$ cat config.mk
export PLATFORM = ihp-sg13g2
export DESIGN_NAME = trap_controller_flat
export DESIGN_NICKNAME = d
export VERILOG_FILES = /design/src/rtl/trap_controller_if.sv /design/src/rtl/trap_controller.sv /design/src/flat_wrapper.sv
export SDC_FILE = /design/constraint.sdc
export NUM_CORES = 1
export LEC_CHECK = 0
export ABC_AREA = 1
export BUFFER_PORTS_ARGS = -buffer_cell sg13g2_buf_2
export CORE_ASPECT_RATIO = 0.9
export CORE_MARGIN = 30
export CORE_UTILIZATION = 51
export CTS_CLUSTER_DIAMETER = 150
export DETAILED_ROUTE_END_ITERATION = 16
export PLACE_DENSITY = 0.93
export SYNTH_ARGS = -nofsm -noshare
export SYNTH_HDL_FRONTEND = slang
export SYNTH_SLANG_ARGS = --single-unit
export TNS_END_PERCENT = 20
$ cat constraint.sdc
create_clock -name clk -period 2.6 [get_ports clk]
set_input_delay 0.26 -clock clk [delete_from_list [all_inputs] [get_ports clk]]
set_output_delay 0.26 -clock clk [all_outputs]
set_load 0.005 [all_outputs]
$ cat src/rtl/trap_controller_if.sv
// Bundles the decode/CSR-facing signals of the machine-mode trap controller.
// The master side is the core pipeline and the slave side is the trap controller.
interface trap_if #(
    parameter int XLEN = 32
);
    logic            instr_valid;
    logic [XLEN-1:0] pc;
    logic            exc_request;
    logic            inst_invalid;
    logic [XLEN-1:0] exc_cause;
    logic            exc_ret;
    logic            is_wfi;
    logic [XLEN-1:0] mtvec;
    logic [XLEN-1:0] mepc_in;
    logic            mstatus_mie;
    logic            mie_mtie;
    logic            mie_meie;
    logic            irq_timer;
    logic            irq_ext;
    logic            kill;
    logic            stall;
    logic            csr_trap_we;
    logic            csr_mret;
    logic [XLEN-1:0] epc_out;
    logic [XLEN-1:0] cause_out;
    logic            redirect_valid;
    logic [XLEN-1:0] redirect_pc;

    modport master (
        output instr_valid, pc, exc_request, inst_invalid, exc_cause, exc_ret, is_wfi,
               mtvec, mepc_in, mstatus_mie, mie_mtie, mie_meie, irq_timer, irq_ext,
        input  kill, stall, csr_trap_we, csr_mret, epc_out, cause_out,
               redirect_valid, redirect_pc
    );

    modport slave (
        input  instr_valid, pc, exc_request, inst_invalid, exc_cause, exc_ret, is_wfi,
               mtvec, mepc_in, mstatus_mie, mie_mtie, mie_meie, irq_timer, irq_ext,
        output kill, stall, csr_trap_we, csr_mret, epc_out, cause_out,
               redirect_valid, redirect_pc
    );
endinterface

$ cat src/rtl/trap_controller.sv
// Machine-mode trap sequencer: exceptions, interrupts, MRET and WFI for an RV32I core.
// kill/stall are decided in the detection cycle; CSR pulses and redirects come from registers.
module trap_controller #(
    parameter int XLEN           = 32,
    parameter int EXC_ILLEGAL    = 2,
    parameter int IRQ_TIMER_CODE = 7,
    parameter int IRQ_EXT_CODE   = 11
) (
    input  logic    clk,
    input  logic    rst,
    trap_if.slave   bus
);

    typedef enum logic [2:0] {
        S_IDLE      = 3'd0,
        S_TRAP_SAVE = 3'd1,
        S_TRAP_JUMP = 3'd2,
        S_RET_JUMP  = 3'd3,
        S_WFI_WAIT  = 3'd4
    } state_t;

    state_t          r_state;
    logic            r_csr_trap_we;
    logic            r_csr_mret;
    logic            r_redirect_valid;
    logic [XLEN-1:0] r_redirect_pc;
    logic [XLEN-1:0] r_epc;
    logic [XLEN-1:0] r_cause;
    logic            r_wfi_done;

    logic            w_wake;
    logic            w_irq_int;
    logic            w_trap_req;
    logic [XLEN-1:0] w_trap_cause;
    logic [XLEN-1:0] w_trap_base;
    logic [XLEN-1:0] w_trap_target;
    logic            w_kill;
    logic            w_stall;

    assign w_wake     = (bus.irq_ext & bus.mie_meie) | (bus.irq_timer & bus.mie_mtie);
    assign w_irq_int  = bus.mstatus_mie & w_wake;
    assign w_trap_req = w_irq_int | bus.inst_invalid | bus.exc_request;
    assign w_trap_base = {bus.mtvec[XLEN-1:2], 2'b00};

    // Cause selection for a trap detected this cycle, by priority
    always_comb begin
        w_trap_cause = '0;
        if (w_irq_int) begin
            if (bus.irq_ext & bus.mie_meie) begin
                w_trap_cause = {1'b1, (XLEN-1)'(IRQ_EXT_CODE)};
            end else begin
                w_trap_cause = {1'b1, (XLEN-1)'(IRQ_TIMER_CODE)};
            end
        end else if (bus.inst_invalid) begin
            w_trap_cause = XLEN'(EXC_ILLEGAL);
        end else begin
            w_trap_cause = bus.exc_cause;
        end
    end

    // Vectored mode only offsets interrupts; the shift drops cause bits beyond XLEN
    always_comb begin
        w_trap_target = w_trap_base;
        if (bus.mtvec[1:0] == 2'b01 && r_cause[XLEN-1]) begin
            w_trap_target = w_trap_base + {r_cause[XLEN-3:0], 2'b00};
        end else begin
            w_trap_target = w_trap_base;
        end
    end

    // Same-cycle kill/stall; held low while reset is asserted
    always_comb begin
        w_kill  = 1'b0;
        w_stall = 1'b0;
        if (rst) begin
            w_kill  = 1'b0;
            w_stall = 1'b0;
        end else begin
            case (r_state)
                S_IDLE: begin
                    if (!bus.instr_valid) begin
                        w_stall = 1'b0;
                    end else if (w_trap_req) begin
                        w_kill  = 1'b1;
                        w_stall = 1'b1;
                    end else if (bus.exc_ret) begin
                        w_stall = 1'b1;
                    end else if (bus.is_wfi && !r_wfi_done) begin
                        w_stall = 1'b1;
                    end else begin
                        w_stall = 1'b0;
                    end
                end
                S_TRAP_SAVE: w_stall = 1'b1;
                S_WFI_WAIT:  w_stall = ~w_wake;
                default:     w_stall = 1'b0;
            endcase
        end
    end

    // FSM with registered CSR pulses, redirect and latched epc/cause
    always_ff @(posedge clk or posedge rst) begin
        if (rst) begin
            r_state          <= S_IDLE;
            r_csr_trap_we    <= 1'b0;
            r_csr_mret       <= 1'b0;
            r_redirect_valid <= 1'b0;
            r_redirect_pc    <= '0;
            r_epc            <= '0;
            r_cause          <= '0;
            r_wfi_done       <= 1'b0;
        end else begin
            r_csr_trap_we    <= 1'b0;
            r_csr_mret       <= 1'b0;
            r_redirect_valid <= 1'b0;
            r_redirect_pc    <= '0;
            r_wfi_done       <= 1'b0;
            case (r_state)
                S_IDLE: begin
                    if (!bus.instr_valid) begin
                        r_state <= S_IDLE;
                    end else if (w_trap_req) begin
                        r_epc         <= bus.pc;
                        r_cause       <= w_trap_cause;
                        r_csr_trap_we <= 1'b1;
                        r_state       <= S_TRAP_SAVE;
                    end else if (bus.exc_ret) begin
                        r_csr_mret       <= 1'b1;
                        r_redirect_valid <= 1'b1;
                        r_redirect_pc    <= bus.mepc_in;
                        r_state          <= S_RET_JUMP;
                    end else if (bus.is_wfi && !r_wfi_done) begin
                        r_state <= S_WFI_WAIT;
                    end else begin
                        r_state <= S_IDLE;
                    end
                end
                S_TRAP_SAVE: begin
                    r_redirect_valid <= 1'b1;
                    r_redirect_pc    <= w_trap_target;
                    r_state          <= S_TRAP_JUMP;
                end
                S_TRAP_JUMP: r_state <= S_IDLE;
                S_RET_JUMP:  r_state <= S_IDLE;
                S_WFI_WAIT: begin
                    if (w_wake) begin
                        r_wfi_done <= 1'b1;
                        r_state    <= S_IDLE;
                    end else begin
                        r_state <= S_WFI_WAIT;
                    end
                end
                default: r_state <= S_IDLE;
            endcase
        end
    end

    assign bus.kill           = w_kill;
    assign bus.stall          = w_stall;
    assign bus.csr_trap_we    = r_csr_trap_we;
    assign bus.csr_mret       = r_csr_mret;
    assign bus.epc_out        = r_epc;
    assign bus.cause_out      = r_cause;
    assign bus.redirect_valid = r_redirect_valid;
    assign bus.redirect_pc    = r_redirect_pc;

endmodule

$ cat src/flat_wrapper.sv
// flat-port wrapper written by rule: the top's interface ports become plain ports
module trap_controller_flat 
#(
    parameter int XLEN           = 32,
    parameter int EXC_ILLEGAL    = 2,
    parameter int IRQ_TIMER_CODE = 7,
    parameter int IRQ_EXT_CODE   = 11
)
  (clk, rst, bus_instr_valid, bus_pc, bus_exc_request, bus_inst_invalid, bus_exc_cause, bus_exc_ret, bus_is_wfi, bus_mtvec, bus_mepc_in, bus_mstatus_mie, bus_mie_mtie, bus_mie_meie, bus_irq_timer, bus_irq_ext, bus_kill, bus_stall, bus_csr_trap_we, bus_csr_mret, bus_epc_out, bus_cause_out, bus_redirect_valid, bus_redirect_pc);
  trap_if #(.XLEN(XLEN)) bus_i ();
  input  logic clk;
  input  logic rst;
  input wire logic [$bits(bus_i.instr_valid)-1:0] bus_instr_valid;
  input wire logic [$bits(bus_i.pc)-1:0] bus_pc;
  input wire logic [$bits(bus_i.exc_request)-1:0] bus_exc_request;
  input wire logic [$bits(bus_i.inst_invalid)-1:0] bus_inst_invalid;
  input wire logic [$bits(bus_i.exc_cause)-1:0] bus_exc_cause;
  input wire logic [$bits(bus_i.exc_ret)-1:0] bus_exc_ret;
  input wire logic [$bits(bus_i.is_wfi)-1:0] bus_is_wfi;
  input wire logic [$bits(bus_i.mtvec)-1:0] bus_mtvec;
  input wire logic [$bits(bus_i.mepc_in)-1:0] bus_mepc_in;
  input wire logic [$bits(bus_i.mstatus_mie)-1:0] bus_mstatus_mie;
  input wire logic [$bits(bus_i.mie_mtie)-1:0] bus_mie_mtie;
  input wire logic [$bits(bus_i.mie_meie)-1:0] bus_mie_meie;
  input wire logic [$bits(bus_i.irq_timer)-1:0] bus_irq_timer;
  input wire logic [$bits(bus_i.irq_ext)-1:0] bus_irq_ext;
  output wire logic [$bits(bus_i.kill)-1:0] bus_kill;
  output wire logic [$bits(bus_i.stall)-1:0] bus_stall;
  output wire logic [$bits(bus_i.csr_trap_we)-1:0] bus_csr_trap_we;
  output wire logic [$bits(bus_i.csr_mret)-1:0] bus_csr_mret;
  output wire logic [$bits(bus_i.epc_out)-1:0] bus_epc_out;
  output wire logic [$bits(bus_i.cause_out)-1:0] bus_cause_out;
  output wire logic [$bits(bus_i.redirect_valid)-1:0] bus_redirect_valid;
  output wire logic [$bits(bus_i.redirect_pc)-1:0] bus_redirect_pc;
  assign bus_i.instr_valid = bus_instr_valid;
  assign bus_i.pc = bus_pc;
  assign bus_i.exc_request = bus_exc_request;
  assign bus_i.inst_invalid = bus_inst_invalid;
  assign bus_i.exc_cause = bus_exc_cause;
  assign bus_i.exc_ret = bus_exc_ret;
  assign bus_i.is_wfi = bus_is_wfi;
  assign bus_i.mtvec = bus_mtvec;
  assign bus_i.mepc_in = bus_mepc_in;
  assign bus_i.mstatus_mie = bus_mstatus_mie;
  assign bus_i.mie_mtie = bus_mie_mtie;
  assign bus_i.mie_meie = bus_mie_meie;
  assign bus_i.irq_timer = bus_irq_timer;
  assign bus_i.irq_ext = bus_irq_ext;
  assign bus_kill = bus_i.kill;
  assign bus_stall = bus_i.stall;
  assign bus_csr_trap_we = bus_i.csr_trap_we;
  assign bus_csr_mret = bus_i.csr_mret;
  assign bus_epc_out = bus_i.epc_out;
  assign bus_cause_out = bus_i.cause_out;
  assign bus_redirect_valid = bus_i.redirect_valid;
  assign bus_redirect_pc = bus_i.redirect_pc;
  trap_controller #(.XLEN(XLEN), .EXC_ILLEGAL(EXC_ILLEGAL), .IRQ_TIMER_CODE(IRQ_TIMER_CODE), .IRQ_EXT_CODE(IRQ_EXT_CODE)) u_core (.clk(clk), .rst(rst), .bus(bus_i));
endmodule
* Word-level counts from Yosys, hierarchy flattened
Index checks and enable logic that the tools add are counted.
** Word-level totals
- Flip-flop bits (word level) :: 103
- Input port bits :: 140
- Output and inout port bits :: 101
- Word-level logic and storage cells :: 55
** Operators by class
- $add $sub $neg :: 1
- Equal/unequal tests :: 3
- Multiplexer cells :: 31
- Bitwise gates (word level) :: 7
- Reductions and logical operators :: 5
** Operators by type and width (number)
- $mux W32 :: 6
- $pmux W32 S2 :: 1
- $add A32 B32 Y32 :: 1
- $mux W1 :: 15
- $mux W3 :: 5
- $pmux W3 S3 :: 1
- $mux W4 :: 1
- $and A1 B1 Y1 :: 3
- $eq A3 B1 Y1 const B :: 1
- $eq A3 B3 Y1 const B :: 1
- $logic_not A3 Y1 :: 1
- $or A1 B1 Y1 :: 3
- $pmux W1 S3 :: 1
- $reduce_and A3 Y1 :: 1
- $eq A2 B1 Y1 const B :: 1
- $logic_and A1 B1 Y1 :: 2
- $pmux W1 S2 :: 1
- $logic_not A1 Y1 :: 1
- $not A1 Y1 :: 1

* Logic depth before layout (Yosys ltp)
Gate-level depths: netlist (run 1).
- Depth after elaboration :: 9
- Gate-level depth with buffers :: 33
- Gate-level depth less buffers :: 33

* Worst setup path after synthesis (run 1)
Ideal clock, no wire load.
- Path type :: input port to flip-flop
- From :: input bus_mtvec[2]
- To :: register u_core.r_redirect_pc[31], in the netlist u_core.bus.redirect_pc[31]
- Library setup time :: 118 ps
- Arrival :: 2166 ps
- Data required time :: 2482 ps
- Setup slack :: 316 ps
- Stages :: 32
- Buffers on the path :: 0
- Cells stage by stage :: nand2_2 -> o21ai_1 -> nand2_2 -> nand2_2 -> nand2_2 -> nand2b_2 -> nand3_1 -> nand2b_2 -> nand3_1 -> nand2b_2 -> nand3_1 -> nand2b_2 -> nand3_1 -> nand2_2 -> nand3_1 -> nand2_2 -> nand2_2 -> nand2_2 -> nand2_2 -> nand2_2 -> nand2_2 -> nand2_2 -> nand2_2 -> nand2_2 -> nand2_2 -> nand2_2 -> nand2_2 -> nand3_1 -> nand3_1 -> nand2b_1 -> nand2_1 -> nand2_2
** On the way
- Longest elaborated chain between the ends :: 3
** Ends and longest elaborated chain
- from (decl) :: RTL line flat_wrapper.sv:20 : input wire logic [$bits(bus_i.mtvec)-1:0] bus_mtvec;
- $add A32 B32 Y32 :: RTL line trap_controller.sv:65 : w_trap_target = w_trap_base + {r_cause[XLEN-3:0], 2'b00};
- $mux W32 :: RTL line trap_controller.sv:64 : if (bus.mtvec[1:0] == 2'b01 && r_cause[XLEN-1]) begin
- $pmux W32 S2 :: RTL line trap_controller.sv:118 : case (r_state)
- to (signal assigned) :: RTL line trap_controller.sv:130 : r_redirect_pc <= bus.mepc_in;
- to (signal assigned) :: RTL line trap_controller.sv:140 : r_redirect_pc <= w_trap_target;
- to (decl) :: RTL line trap_controller.sv:26 : logic [XLEN-1:0] r_redirect_pc;
No other way between the ends.
A chain may end at the register's enable or synchronous reset.

* Worst setup path in the final report (run 1)
- From :: register u_core.r_cause[1], in the netlist u_core.bus.cause_out[1]
- To :: register u_core.r_redirect_pc[31], in the netlist u_core.bus.redirect_pc[31]
** On the way
- Longest elaborated chain between the ends :: 3
** Ends and longest elaborated chain
- from (decl) :: RTL line trap_controller.sv:28 : logic [XLEN-1:0] r_cause;
- from (signal assigned) :: RTL line trap_controller.sv:124 : r_cause <= w_trap_cause;
- $add A32 B32 Y32 :: RTL line trap_controller.sv:65
- $mux W32 :: RTL line trap_controller.sv:64
- $pmux W32 S2 :: RTL line trap_controller.sv:118
No other way between the ends.

==> results of run 1 <==
[final cells by class]
cell class	instances	area [sq um]
Multi-Input combinational cell	461	4410
Sequential cell	102	5000
Clock inverter	10	54.4
Timing Repair Buffer	336	2950
Clock buffer	17	749
Inverter	120	660
Fill cell	917	5870
[power by group through the flow]
| stage | clock network (W) | logic [W] | registers, W |
|---|---|---|---|
| floorplan | 0 | 0.00107 | 0.00314 |
| global placement | 0 | 0.00189 | 0.00314 |
| detailed placement | 0 | 0.00195 | 0.00317 |
| CTS | 0.00143 | 0.00204 | 0.00315 |
| global route | 0.00149 | 0.00237 | 0.00321 |
| finish | 0.00142 | 0.00216 | 0.00316 |
[registers in the layout, indices dropped and copies added, names as in the netlist]
register                cells
u_core.bus.epc_out         32
u_core.bus.redirect_pc     32
u_core.bus.csr_mret         1
u_core.bus.cause_out       32
u_core.r_wfi_done           1
u_core.r_state              3
u_core.bus.csr_trap_we      1
[worst register-to-register path, delay by kind of cell, from the launching register on]
kind                   cells  stage delay (ns)
buffers and inverters      1             0.12
AOI/OAI and AO/OA          2             0.26
and+or+nand+nor           30             1.99
DFF                        1             0.22
[routing by layer]
layer   share of wire [%]  up-vias  routed length [um]  global-route usage, %
Metal1                  -     3022                   -                      -
Metal3                 39      261               12400                   14.1
Metal5             0.0096        -                   3                      0
Metal2                 55     2767               17100                   26.2
Metal4                6.0        2                1880                  0.287
[final timing paths]
check / start / endpoint / slack [ns] / cells after the start
worst max-delay path: u_core.bus.cause_out[1] / u_core.bus.redirect_pc[31] / -0.10 / 33
worst min-delay path: bus_mepc_in[1] / u_core.bus.redirect_pc[1] / 0.12 / 2
worst max register to register: u_core.bus.cause_out[1] / u_core.bus.redirect_pc[31] / -0.10 / 33
worst min register to register: u_core.r_state[0] / u_core.r_wfi_done / 0.28 / 1
max in group asynchronous: rst / u_core.bus.redirect_pc[13] / 1.62 / 5
min in group asynchronous: rst / u_core.bus.epc_out[14] / 0.35 / 2
[through the flow]
stage | instance area [sq um] | std cells | hold WS, ns | util (%) | setup TNS (ns)
6_report | 13800 | 1046 | 0.123 | 70.2 | -0.101
5_1_grt | 13800 | 1046 | 0.0928 | 70.2 | -0.824
4_1_cts | 13600 | 1033 | 0.114 | 69.2 | 0
3_5_place_dp | 12600 | 975 | 0.269 | 64.0 | -0.115
3_3_place_gp | 12600 | 975 | 0.262 | 64.0 | 0
2_1_floorplan | 10200 | 708 | 0.251 | - | 0
[cells by family (layout without fill, tap and decap cells)]
family | Yosys count | after routing | share of synthesized area (%)
and+or+nand+nor | 273 | 273 | 22.6
AOI/OAI and AO/OA | 149 | 149 | 13.5
DFF | 102 | 102 | 48.9
buffers and inverters | 145 | 483 | 8.32
muxes | 32 | 32 | 5.68
xor gates and xnor gates | 7 | 7 | 0.994
[cells in the final DEF (no fill, tap or decap), types with 3 or more instances in the layout]
master	count
o21ai_1	88
nand3_1	53
buf_1	87
nor2b_1	12
buf_2	245
nor4_1	3
nor2_1	44
dfrbpq_1	100
a21oi_1	50
buf_16	16
mux2_1	32
buf_8	5
nand2b_1	6
nand2_1	100
nand2_2	39
nor3_1	5
inv_1	128
a21o_1	6
xnor2_1	6
nand2b_2	4
[what timing repair did]
action,in CTS,in global routing
setup endpoints to repair,1,6
pin swaps,1,9
resized for setup,1,17
setup buffers,31,18
==> out/metrics.cfg, run 1 <==
[floorplan]
start_util_pct = 51.9
tap_cells = 0
core_area_sq_mm = 0.0197
die_x_um = 209
die_y_um = 194
num_io_pins = 241
num_rows = 35
dieArea_sq_mm = 0.0407

[route]
drcViolationCount = 0
routed_wl_um = 31400
vias = 6052
viasPerCell = 5.79
avgRoutedWirePerCell_um = 30.0
ant_nets = 0
drt-initial-drc-count = 380
drt_first_pass_iters = 4

[grt]
grt_overflow_total = 0
gr-usage-all-layers_pct = 9.75
grt_max_degree = 17
antenna_found_initial = 0
grt_pass1_wl_um = 43800
grt_pass1_vias = 5812

[pwr]
irDropWorstVdd_mv = 5.11
clkPwrFrac_pct = 21.1
p_seq_share_pct = 46.8
p_total_w = 0.00674
power.net_switching_w = 0.00187
powerDensity_mw_per_mm2 = 488
p_sw_share_pct = 27.7
cellLeakagePower_nw = 475
power.internal_w = 0.00488
p_comb_share_pct = 32.0

[sta]
relSlewSlack_pct = 78.4
drv_fanout = 1
slew_viol_final = 0
worst_pin_slew_ns = 0.542
final-hold-violation-count = 0
clock-skew-final_ns = 0.0102
finalWorstSetupSlack_ns = -0.101
rsz0062_at_grt = true
fin_crit_sh_pct = 104
setup_viol = 1
period_minus_slack_ns = 2.70
max_clock_freq_mhz = 370

[yosys]
synth_top_area_share_pct = 48.9
synth_top_cell_by_area = dfrbpq_1
synth_area_leaders = dfrbpq_1 49%, o21ai_1 7.8%, nand2_1 7.4%
synth_common_cells = 118 x inv_1, 104 x nand2_1, 102 x dfrbpq_1
ys_ff_latch = 102
syn_avg_cell_area_sq_um = 14.4
yosysWarnings = 1
synth.cell_area_sq_mm = 0.0102
syn_nets = 848
yosys.cell_count.top_type = inv_1
synthFlopType = dfrbpq_1
synthCells = 708
synthDistinctLibCells = 28
yosysSeqAreaShare_pct = 48.9

[cts]
cts_sinks = 102
cts_buffers = 17
clock_latency_ns = 0.30
cts_tree = built
root_buffer = buf_8
cts_max_level = 4
cts_hold_buf = 0
clock_path_buffers = 2
clk_pin_slew_ns = 0.03

[status]
violations = max-fanout violations, negative setup slack
status = complete, but fails checks

[flow_run]
drv_cap = 0

[worst_setup_path]
arrival_ns = 2.89
cpPeakStageDelay_ns = 0.22
cp.buffers_inverters = 1
crit_top_cell = nand2_2
cp.required_ns = 2.78
slowest_stage = dfrbpq_2
critPathKind = flop to flop
setup.worst_path.end_class = flop
cp_top_family = simple AND/OR/NAND/NOR gates
start_kind = flop
critPathMaxFanout = 4

[placement]
dp_slack_ns = -0.0536
hpwl_um = 24900
routabilityCongestion = 0.587
port_buffers = 240

[final_layout]
antenna_cells = 0
nets = 1178
drive_above_1_share_pct = 30.2
area_growth_syn_to_layout_pct = 35.2

[worst_hold_path]
hold_class = input pin to flop

Note: power is estimated with default switching activity, not from simulation.
==> inputs of run 2 (changes only) <==
Clock period 2.6 ns to 2.51 ns, I/O delays scaled along.
==> out/metrics.cfg, run 2 (synthesized netlist as in run 1, its figures left out) <==
[status]
status = complete, but fails checks
violations = max-fanout violations, negative setup slack

[placement]
dp.cells = 981
routabilityCongestion = 0.587
port_buffers = 240
hpwl_um = 25100

[floorplan]
dieArea_sq_mm = 0.0407
num_rows = 35
die_x_um = 209
tap_cells = 0
core_area_sq_mm = 0.0197
num_io_pins = 241
start_util_pct = 51.9
die_y_um = 194

[worst_setup_path]
slowest_stage = dfrbpq_2
critPathMaxFanout = 3
crit_top_cell = nand2_2
critPathKind = flop to flop
cpPeakStageDelay_ns = 0.19
setup.worst_path.end_class = flop
arrival_ns = 2.76
cp.required_ns = 2.70
start_kind = flop

[cts]
clock_path_buffers = 2
cts_tree = built
clk_pin_slew_ns = 0.03
root_buffer = buf_8
cts_max_level = 4
cts_sinks = 102
clock_latency_ns = 0.30
cts_buffers = 17

[sta]
setup_viol = 2
fin_crit_sh_pct = 103
period_minus_slack_ns = 2.57
drv_fanout = 1
relSlewSlack_pct = 77.1
timing.hold.ws_ns = 0.109
finalWorstSetupSlack_ns = -0.0633
worst_pin_slew_ns = 0.573
fin_setup_tns_ns = -0.0672
rsz0062_at_grt = true
final-hold-violation-count = 0
slew_viol_final = 0
clock-skew-final_ns = 0.0159
max_clock_freq_mhz = 389

[pwr]
p_comb_share_pct = 30.9
p_seq_share_pct = 47.6
clkPwrFrac_pct = 21.5
powerDensity_mw_per_mm2 = 504
power.net_switching_w = 0.00189
cellLeakagePower_nw = 484
p_sw_share_pct = 27.6
irDropWorstVdd_mv = 6.83
p_total_w = 0.00686
power.internal_w = 0.00497

[route]
avgRoutedWirePerCell_um = 29.4
ant_nets = 0
vias = 5903
routed_wl_um = 30300
wl_metal3_um = 12300
drt-initial-drc-count = 310
drcViolationCount = 0
drt_first_pass_iters = 5
metal2Wirelength_um = 16600
routed-wl-metal4_um = 1300
viasPerCell = 5.74

[flow_run]
drv_cap = 0

[worst_hold_path]
hold_class = input pin to flop

[grt]
grt_pass1_wl_um = 42900
grt_max_degree = 17
grt_overflow_total = 0
antenna_found_initial = 0
gr-usage-all-layers_pct = 9.52
grt_pass1_vias = 5758

[final_layout]
fin_cells = 1028
nets = 1160
final_common_cell = buf_2
most-common-layout-cells = 245 x buf_2, 128 x inv_1, 102 x nand2_1
area_growth_syn_to_layout_pct = 33.3
drive_above_1_share_pct = 30.4
antenna_cells = 0
fin_util_pct = 69.2

-- run 2: cell types whose count changed in the layout (fill, tap and decap cells not counted) --
cell,before,now
buf_4,0,1
buf_1,87,72
nand2_1,100,102
a21oi_2,2,3
buf_8,5,1
nand2_2,39,37
a21oi_1,50,49
-- run 2: worst paths after layout --
kind	start	end	slack, ns	depth (start not counted)
max	u_core.bus.cause_out[0]	u_core.bus.redirect_pc[31]	-0.06	32
min	bus_mepc_in[0]	u_core.bus.redirect_pc[0]	0.11	2
max reg2reg	u_core.bus.cause_out[0]	u_core.bus.redirect_pc[31]	-0.06	32
min reg2reg	u_core.r_state[0]	u_core.r_wfi_done	0.31	1
max in group asynchronous	rst	u_core.bus.redirect_pc[25]	1.54	5
min in group asynchronous	rst	u_core.bus.epc_out[0]	0.39	3
-- run 2: stage by stage --
| stage | worst slack, ns | area, sq um |
|---|---|---|
| after floorplan | 0.235 | 10200 |
| after global placement | -0.0193 | 12600 |
| after detailed placement | -0.177 | 12600 |
| after CTS | -0.0409 | 13500 |
| after global routing | -0.300 | 13600 |
| final | -0.0633 | 13600 |
-- run 2: final cells by class --
type | count | area (sq um)
Fill cell | 931 | 6060
Clock inverter | 10 | 54.4
Clock buffer | 17 | 749
Multi-Input combinational cell | 461 | 4400
Inverter | 120 | 660
Timing Repair Buffer | 318 | 2760
Sequential cell | 102 | 5000
-- run 2: metal layers --
metal   up-vias  share of wire (%)  track usage (%)
Metal1     2993                  -                -
Metal2     2675                 55             25.3
Metal3      233                 41             14.0
Metal4        2                4.3            0.287
Metal5        -               0.15                0
-- run 2: timing repair --
item | CTS | global route
setup buffers | 2 | 18
hold buffers | 0 | 0
setup endpoints to repair | 3 | 7
gates resized for setup | 2 | 6
pin swaps | 3 | 6
-- run 2: critical path, delay by kind of cell, from the launching register on --
family	cells	cell delay (ns)
AND/OR/NAND/NOR	30	2.02
AO/OA/AOI/OAI	2	0.27
flip-flops	1	0.19
-- run 2: power groups by stage --
stage | Clock [W] | Sequential [W] | Combinational (W)
6_report | 0.00147 | 0.00327 | 0.00212
5_1_grt | 0.00154 | 0.00332 | 0.00234
4_1_cts | 0.00149 | 0.00327 | 0.00207
3_5_place_dp | 0 | 0.00328 | 0.00204
3_3_place_gp | 0 | 0.00325 | 0.00198
2_1_floorplan | 0 | 0.00326 | 0.00111
==> inputs of run 3 (changes only) <==
Settings changed: CAP_MARGIN from default to 20, CORE_ASPECT_RATIO 0.9 to 1.75.
==> out/metrics.cfg, run 3 (synthesized netlist as in run 1, its figures left out) <==
[status]
status = complete, but fails checks
violations = max-fanout violations

[grt]
grt_overflow_total = 0
global_route.usage.metal3_pct = 15.0
grtUsagemetal4_pct = 0.0647
gr-usage-all-layers_pct = 10.0
grt_pass1_wl_um = 44500
metal2_usage_pct = 26.4
grt_pass1_vias = 5474
grt_busiest_layer = Metal2
antenna_found_initial = 0
grt_max_degree = 17

[worst_setup_path]
slowest_stage = dfrbpq_2
cpPeakStageDelay_ns = 0.20
setup.worst_path.end_class = flop
critPathKind = flop to flop
critPathMaxFanout = 4
arrival_ns = 2.66
start_kind = flop
cp.required_ns = 2.69
crit_top_cell = nand2_2

[sta]
final-hold-violation-count = 0
slew_viol_final = 0
setup_viol = 0
relSlewSlack_pct = 88.3
clock-skew-final_ns = 0.00457
drv_fanout = 1
period_minus_slack_ns = 2.48
max_clock_freq_mhz = 402
worst_pin_slew_ns = 0.294
rsz0062_at_grt = true
fin_crit_sh_pct = 99.0

[floorplan]
core_area_sq_mm = 0.0197
start_util_pct = 51.8
num_io_pins = 241
num_rows = 49
die_x_um = 167
tap_cells = 0
die_y_um = 247
dieArea_sq_mm = 0.0413

[placement]
port_buffers = 240
dpl-instance-area_sq_mm = 0.0126
hpwl_um = 26100
dp.cells = 980
routabilityCongestion = 0.625

[final_layout]
fin_util_pct = 68.6
drive_above_1_share_pct = 30.4
fin_cells = 1018
final_common_cell = buf_2
most-common-layout-cells = 243 x buf_2, 128 x inv_1, 101 x nand2_1
nets = 1150
stdcell_area_sq_mm = 0.0135
n_fill_cell = 939
area_growth_syn_to_layout_pct = 32.5
antenna_cells = 0

[route]
routed_wl_um = 31600
drcViolationCount = 0
avgRoutedWirePerCell_um = 31.0
vias = 5936
ant_nets = 0
drt_first_pass_iters = 4
drt-initial-drc-count = 526
viasPerCell = 5.83

[cts]
cts_sinks = 102
cts_hold_buf = 0
clk_pin_slew_ns = 0.03
cts_max_level = 4
cts_tree = built
cts_buffers = 17
clock_path_buffers = 2
clock_latency_ns = 0.29
root_buffer = buf_8

[pwr]
cellLeakagePower_nw = 490
irDropWorstVdd_mv = 7.96
powerDensity_mw_per_mm2 = 507

[worst_hold_path]
hold_class = input pin to flop

[flow_run]
drv_cap = 0

## run 3: changes by cell type in the layout (fill, tap and decap cells not counted)
cell,previous run,this run
buf_1,72,65
buf_2,245,243
a21oi_1,49,50
nand2_2,37,38
nand2_1,102,101
a21oi_2,3,2
buf_4,1,0
## run 3: worst paths after layout
kind | cells after the start | endpoint | from | slack, ns
max | 32 | u_core.bus.redirect_pc[31] | u_core.bus.cause_out[0] | 0.03
min | 2 | u_core.bus.redirect_pc[0] | bus_mepc_in[0] | 0.11
max reg2reg | 32 | u_core.bus.redirect_pc[31] | u_core.bus.cause_out[0] | 0.03
min reg2reg | 1 | u_core.r_wfi_done | u_core.r_state[0] | 0.29
max in group asynchronous | 4 | u_core.bus.epc_out[0] | rst | 1.60
min in group asynchronous | 3 | u_core.bus.cause_out[31] | rst | 0.48
## run 3: final cells by class
class	instances	area [sq um]	area share (%)
Clock inverter	10	54.4	0.402
Clock buffer	17	749	5.53
Inverter	120	660	4.88
Timing Repair Buffer	308	2680	19.8
Sequential cell	102	5000	36.9
Multi-Input combinational cell	461	4400	32.5
## run 3: worst max-delay path: cells and delay by family (launching register included)
family / cells / cell delay, ns
flops: 1 / 0.20
compound gates: 2 / 0.24
simple gates: 30 / 1.91
## run 3: per-layer routing
layer   part of all wire, %  up-vias  wire length [um]
Metal1                    -     2978                 -
Metal2                   52     2686             16300
Metal3                   43      272             13600
Metal4                  5.4        0              1690
Metal5                    0        -                 0
## run 3: report_power, final
group	internal, W	switching (W)
logic	0.000951	0.00116
registers	0.00303	0.000254
clock network	0.000966	0.000503
total	0.00495	0.00192
## run 3: what timing repair did
| item | in CTS | in global routing |
|---|---|---|
| setup buffers | 1 | 10 |
| resized for setup | 0 | 8 |
| endpoints found under the setup margin | 3 | 7 |
| hold endpoints to repair | 0 | 0 |
| pin swaps | 1 | 5 |
## run 3: metrics by stage
stage	total power (W)	hold WS (ns)	setup WS (ns)	setup TNS, ns
after floorplan	0.00437	0.251	0.235	0
after global placement	0.00524	0.266	0.0196	0
after detailed placement	0.00534	0.277	-0.0615	-0.154
after CTS	0.00684	0.0899	0.0314	0
after global routing	0.00719	0.0796	-0.204	-0.536
final	0.00687	0.107	0.0254	0
